**src/rtl/piso_serializer.sv**
```systemverilog
`default_nettype none
// ============================================================================
// Module   : piso_serializer
// Purpose  : Parallel-in/serial-out stage; streams WIDTH-bit words gaplessly.
// Revision : 1.0 - initial release
// ============================================================================
module piso_serializer #(
  parameter int WIDTH     = 8,
  parameter bit LSB_FIRST = 1'b0,
  parameter bit IDLE_BIT  = 1'b0
) (
  input  logic             clk,
  input  logic             reset,
  input  logic [WIDTH-1:0] data_in,
  input  logic             load_valid,
  output logic             load_ready,
  output logic             out,
  output logic             out_valid,
  output logic             done
);

  localparam int CW = $clog2(WIDTH);
  localparam logic [CW-1:0] c_LAST = CW'(WIDTH - 1);
  localparam logic [CW-1:0] c_ONE  = CW'(1);

  typedef enum logic [0:0] {
    ST_IDLE  = 1'b0,
    ST_SHIFT = 1'b1
  } state_t;

  state_t           r_state;
  logic [CW-1:0]    r_count;
  logic [WIDTH-1:0] r_shift;
  logic             r_out;
  logic             r_out_valid;
  logic             r_done;

  logic             w_accept;
  logic             w_load_bit;
  logic [WIDTH-1:0] w_load_rest;
  logic             w_next_bit;
  logic [WIDTH-1:0] w_next_rest;

  // The shift register holds only the bits still to be sent after the one on out.
  if (LSB_FIRST) begin : g_lsb_first
    assign w_load_bit  = data_in[0];
    assign w_load_rest = data_in >> 1;
    assign w_next_bit  = r_shift[0];
    assign w_next_rest = r_shift >> 1;
  end else begin : g_msb_first
    assign w_load_bit  = data_in[WIDTH-1];
    assign w_load_rest = data_in << 1;
    assign w_next_bit  = r_shift[WIDTH-1];
    assign w_next_rest = r_shift << 1;
  end

  assign load_ready = (r_state == ST_IDLE) || ((r_state == ST_SHIFT) && (r_count == '0));
  assign w_accept   = load_valid && load_ready;

  always_ff @(posedge clk or negedge reset) begin
    if (!reset) begin
      r_state     <= ST_IDLE;
      r_count     <= '0;
      r_shift     <= '0;
      r_out       <= IDLE_BIT;
      r_out_valid <= 1'b0;
      r_done      <= 1'b0;
    end else if (w_accept) begin
      r_state     <= ST_SHIFT;
      r_count     <= c_LAST;
      r_shift     <= w_load_rest;
      r_out       <= w_load_bit;
      r_out_valid <= 1'b1;
      r_done      <= 1'b0;
    end else if ((r_state == ST_SHIFT) && (r_count != '0)) begin
      r_count     <= r_count - c_ONE;
      r_shift     <= w_next_rest;
      r_out       <= w_next_bit;
      r_out_valid <= 1'b1;
      r_done      <= (r_count == c_ONE);
    end else begin
      r_state     <= ST_IDLE;
      r_count     <= '0;
      r_shift     <= '0;
      r_out       <= IDLE_BIT;
      r_out_valid <= 1'b0;
      r_done      <= 1'b0;
    end
  end

  assign out       = r_out;
  assign out_valid = r_out_valid;
  assign done      = r_done;

endmodule
`default_nettype wire

```
**config.mk**
```make
export PLATFORM = asap7
export DESIGN_NAME = piso_serializer
export DESIGN_NICKNAME = d
export VERILOG_FILES = /design/src/rtl/piso_serializer.sv
export SDC_FILE = /design/constraint.sdc
export NUM_CORES = 1
export LEC_CHECK = 0
export BUFFER_PORTS_ARGS = -buffer_cell BUFx2_ASAP7_75t_R
export CAP_MARGIN = 20
export CORE_AREA = 1 1 5.5 5.7
export CORNER = TC
export CTS_BUF_LIST = BUFx8_ASAP7_75t_R
export CTS_CLUSTER_SIZE = 10
export DETAILED_ROUTE_END_ITERATION = 7
export DIE_AREA = 0 0 6.5 6.7
export PLACE_DENSITY = 0.81
export SLEW_MARGIN = 20
export SYNTH_ARGS = -nofsm -noshare
export SYNTH_HDL_FRONTEND = slang
export SYNTH_SLANG_ARGS = --single-unit
```
**constraint.sdc**
```tcl
# times in ps, capacitances in fF
create_clock -name clk -period 230 [get_ports clk]
set_input_delay 46 -clock clk [delete_from_list [all_inputs] [get_ports clk]]
set_output_delay 46 -clock clk [all_outputs]
set_load 2 [all_outputs]
```
==> metrics.cfg, run 1 <==
[place]
io_buffers=14
gp_congestion=0.5105
place_area_um2=11.87
dpl.hpwl_um=109.8

[cells_and_area]
postLayoutCellArea_um2=12.73
fin_nets=105
n_antenna_cell=0
drive_gt1_share_pct=40.22
num-fill-cells=106
syn_to_final_growth_pct=34.31

[route]
post_drt_wl_per_cell_um=1.198
detail_route.iter0.violations=10
vias=590
wirelength_um=151
drtAntennaViolNets=0
drc_errors=0
dr.pass1.iters=3
via_per_inst=4.683

[clock_network]
clockBufferDepth=2
htree_levels=1
cts_root_buffer=BUFx8
cts_tree=done
clock_latency_ps=43
numCtsBuffers=3
cts_hold_buf=0
cts.clk_slew.worst_paths_ps=12
cts_sinks=14

[critical_path]
rrSetupSlack_ps=18
cp-end-kind=output pin
critical_path_class=reg2out
crit_arrival_ps=183
r2r_start=r_count[2]$_DFF_PN0_
cp_max_fo=2
crit_required_ps=184
start_kind=flip-flop
regToRegEndpoint=r_shift[4]$_DFF_PN0_
reg2reg_depth=6

[pwr]
p_leak_nw=8.308
peakVddDrop_mv=7.546
p_total_w=0.0003775
powerDensity_nw_per_um2=29660

[die]
dieArea_um2=43.55
die_x_um=6.500
coreArea_um2=20.32
start_util_pct=46.63
die_y_um=6.700
pin_count=15
fp-row-count=17

[global_routing]
grt_pass1_wl_um=263
grt_max_degree=15
grt_pass1_vias=654
gr-total-overflow=0
grt_usage_pct=5.032

[timing]
setup_viol=0
finalCritPeriodShare_pct=99.72
tightest_slew_ps=59.64
report.final.slew_viol_count=0
grt_setup_unrepaired=true
maxSlewHeadroom_pct=81.36
final-hold-violation-count=0
clock-skew-final_ps=0.8840
period_needed_ps=229.4
fmax_ghz=4.360

[synth]
yosys_warnings=1
syn_inst=58
syn_area_um2=9.477
seq_area_frac_synth_pct=56.00
syn_area_per_cell_um2=0.1634
yosys_register_bits=14
yosysUniqueCellTypes=20

[outcome]
outcome=completed

[run]
cap_violations=0

[worst_hold_path]
hp-class=in2async

==> logic make-up after synthesis <==
logic type      share of synthesized area [%]
simple gates                            15.38
compound gates                          13.85
buf+inv                                 12.62
other cells                            0.4615
flops                                   56.00
xor+xnor                                1.692
==> registers in the layout (all words and copies together), names as in the netlist <==
name and cells:
out 1, r_shift 7, r_state 1, out_valid 1
done 1, r_count 3
==> cell usage after synthesis (all sizes together) <==
cell type | instances | share of area [%]
DFFASRHQN | 14 | 56
INV | 12 | 6.0
AND3 | 10 | 10
AO21 | 8 | 8.2
BUF | 4 | 6.6
NAND2 | 2 | 2.5
NOR2 | 2 | 2.5
AOI211 | 1 | 1.8
AOI21 | 1 | 1.2
OA21 | 1 | 1.1
OA22 | 1 | 1.5
TIEHI | 1 | 0.46
XNOR2 | 1 | 1.7
==> worst max-delay path, stage by stage (launching register included) <==
cell and delay [ps]:
DFFASRHQNx1 62, AND3x4 36, NOR2x2 14, INVx4 10, BUFx6f 17
==> worst max-delay path by stage <==
stage / startpoint / to / slack, ps / depth (start not counted)
final: r_count[1]$_DFF_PN0_ / load_ready / 0.6 / 4
after global routing: r_count[1]$_DFF_PN0_ / load_ready / -4 / 4
after CTS: r_count[0]$_DFF_PN0_ / load_ready / 1 / 4
after detailed placement: r_count[2]$_DFF_PN0_ / load_ready / 30 / 4
after global placement: r_count[2]$_DFF_PN0_ / load_ready / 34 / 4
after floorplan: r_count[0]$_DFF_PN0_ / r_shift[2]$_DFF_PN0_ / 17 / 7
==> routing by layer <==
layer / wire (um) / vias to the layer above / global-route usage [%]
M5: 8 / 0 / 3.282
M6: 0 / 0 / 0
M4: 15 / 10 / 2.624
M1: - / 235 / -
M3: 78 / 25 / 10.34
M7: 0 / - / 0
M2: 49 / 320 / 8.645
==> area by class of cell <==
type	instances	area [um^2]	area share (%)
clock buffers	3	0.5249	4.124
inverters	12	0.5686	4.467
well taps	34	0.9914	7.789
repair buffers	22	1.793	14.09
multi-input cells	27	2.931	23.02
flip-flops and latches	14	5.307	41.70
tie cells	14	0.6124	4.811
==> report_power, final <==
group          switching, W  total [W]  leakage (nW)  internal, W
logic             0.0000857   0.000187          5.27     0.000101
clock network     0.0000229  0.0000671         0.716    0.0000442
registers         0.0000135   0.000124          2.32     0.000110
total              0.000122   0.000377          8.31     0.000255
==> layout by cell type, fill, tap and decap left out, drive strengths merged <==
cell type	instances
DFFASRHQN	14
AOI211	1
NAND2	2
XNOR2	1
BUF	25
NOR2	2
OA21	1
AO21	8
INV	12
OA22	1
AOI21	1
AND3	10
TIEHI	14
==> stage by stage <==
stage	setup WS, ps	hold WS (ps)	cells	util, %	setup TNS, ps
6_report	0.6363	6.932	126	62.63	0
5_1_grt	-4.157	8.889	126	62.63	-4.157
4_1_cts	1.046	8.553	125	62.20	0
3_5_place_dp	30.03	54.11	120	58.39	0
3_3_place_gp	34.34	53.48	120	58.39	0
2_1_floorplan	17.20	24.84	71	-	0
==> timing repair <==
action / CTS / global route
resized for setup: 3 / 0
endpoints found under the setup margin: 1 / 1
setup buffers: 2 / 1
pin swaps: 1 / 1
Power figures use the tool's default switching activity.
==> run 2: changes to the inputs <==
--- a/config.mk
+++ b/config.mk
@@ -5,7 +5,7 @@
 export SDC_FILE = /design/constraint.sdc
 export NUM_CORES = 1
 export LEC_CHECK = 0
-export BUFFER_PORTS_ARGS = -buffer_cell BUFx2_ASAP7_75t_R
+export BUFFER_PORTS_ARGS = -buffer_cell BUFx3_ASAP7_75t_R
 export CAP_MARGIN = 20
 export CORE_AREA = 1 1 5.5 5.7
 export CORNER = TC
==> run 2 against run 1 <==
Against the previous run: final area up 1.5%; non-clock buffer count down 2; clock power up 23%; flip-flop and latch count unchanged; first-iteration DRC count up 70%; clock skew up 0.35 ps; critical path type unchanged.
==> metrics.cfg, run 2 (synthesis gave the netlist of run 1 again) <==
[cells_and_area]
fin_cells=125
largest_reg_flops=7
layout_common_cells=19 x BUFx3, 14 x DFFASRHQNx1, 14 x TIEHIx1
num-fill-cells=118
top_register=r_shift
regArea_um2=5.307
syn_to_final_growth_pct=36.31
drive_gt1_share_pct=39.56
reg.largest.list=r_shift (7), r_count (3)
n_antenna_cell=0
mostFrequentLayoutCell=BUFx3
fin_nets=103
multi_input_area_um2=2.931

[timing]
tightest_slew_ps=44.01
setup_viol=0
timing.hold.ws_ps=0.6575
clock-skew-final_ps=1.239
period_needed_ps=227.4
report.final.slew_viol_count=0
maxSlewHeadroom_pct=86.25
fmax_ghz=4.398
tns_ps=0
finalCritPeriodShare_pct=98.85
grt_setup_unrepaired=true
final-hold-violation-count=0

[place]
io_buffers=14
dpl.hpwl_um=114.2
gp_congestion=0.5005
place_inst=119

[clock_network]
clockBufferDepth=2
htree_levels=1
cts_root_buffer=BUFx8
numCtsBuffers=3
cts.clk_slew.worst_paths_ps=13
cts_sinks=14
cts_hold_buf=0
cts_tree=done
clock_latency_ps=43

[route]
post_drt_wl_per_cell_um=1.216
detail_route.iter0.violations=17
vias=610
dr.pass1.iters=2
wirelength_um=152
drc_errors=0
drtAntennaViolNets=0
via_per_inst=4.880

[global_routing]
grt.m3_usage_pct=10.42
grt_pass1_wl_um=257
use_m2_pct=8.185
grt_max_degree=15
gr-max-usage-layer=M3
grt_pass1_vias=620
grtUsagem4_pct=3.110
gr-total-overflow=0
grt_usage_pct=4.892

[die]
pin_count=15
die_y_um=6.700
dieArea_um2=43.55
die_x_um=6.500
coreArea_um2=20.32
start_util_pct=46.63
fp-row-count=17

[critical_path]
slowest_delay_ps=62
crit_arrival_ps=181
start_kind=flip-flop
crit_chain=AND3x4 -> NOR2x2 -> INVx4 -> BUFx6f
cp_max_fo=2
cpMaxStageDelayCell=DFFASRHQNx1
cp-end-kind=output pin
crit_required_ps=184
critical_path_class=reg2out

[pwr]
powerDensity_nw_per_um2=29780
peakVddDrop_mv=8.812
p_total_w=0.0003846
p_leak_nw=8.797

[run]
cap_violations=0

[outcome]
outcome=completed

[worst_hold_path]
hp-class=in2async

[run 2: changes by cell type in the layout (fill, tap and decap cells not counted), sizes merged]
cell,previous run,this run
BUF,25,24
[run 2: report_power, final]
part	internal [W]	switching [W]	total, W
Clock	0.0000587	0.0000240	0.0000826
Sequential	0.000110	0.0000137	0.000124
Combinational	0.0000955	0.0000827	0.000178
Total	0.000264	0.000120	0.000385
[run 2: layout make-up]
type / count / area share [%]
tie cells: 14 / 4.740
repair buffers: 20 / 14.00
clock buffers: 4 / 5.418
multi-input cells: 27 / 22.69
well taps: 34 / 7.675
inverters: 12 / 4.402
flip-flops and latches: 14 / 41.08
[run 2: timing repair]
action	4_1_cts	5_1_grt
pin swaps	1	0
setup buffers	2	0
endpoints found under the setup margin	1	1
hold endpoints to repair	0	0
gates resized for setup	0	2
[run 2: stage by stage]
| stage | setup slack (ps) | utilization [%] | instance area [um^2] |
|---|---|---|---|
| 4_1_cts | 1.010 | 63.27 | 12.86 |
| 3_5_place_dp | 18.11 | 58.97 | 11.98 |
| 3_3_place_gp | 21.66 | 58.97 | 11.98 |
| 2_1_floorplan | 17.20 | - | 10.05 |
| 6_report | 2.648 | 63.56 | 12.92 |
| 5_1_grt | -0.6980 | 63.56 | 12.92 |
[run 2: metal layers]
layer | share of wire [%] | routed length [um] | up-vias
M1 | - | - | 232
M2 | 32 | 48 | 333
M3 | 53 | 81 | 36
M4 | 11 | 16 | 9
M5 | 3.9 | 6 | 0
M6 | 0 | 0 | 0
M7 | 0 | 0 | -
[run 2: worst paths after layout]
| path | startpoint | end | slack, ps | depth (start not counted) |
|---|---|---|---|---|
| min reg2reg | r_shift[6]$_DFF_PN0_ | r_shift[7]$_DFF_PN0_ | 68 | 2 |
| max reg2reg | r_count[2]$_DFF_PN0_ | out$_DFF_PN0_ | 19 | 6 |
| max in group asynchronous | reset | out$_DFF_PN0_ | 216 | 1 |
| min | reset | r_shift[5]$_DFF_PN0_ | 0.7 | 1 |
| min in group clk | data_in[0] | r_shift[1]$_DFF_PN0_ | 18 | 2 |
| max | r_count[0]$_DFF_PN0_ | load_ready | 3 | 4 |
[run 2: critical path, delay by kind of cell, from the launching register on]
family / cells / cell delay [ps]
simple gates: 2 / 49
buf+inv: 2 / 26
flops: 1 / 62
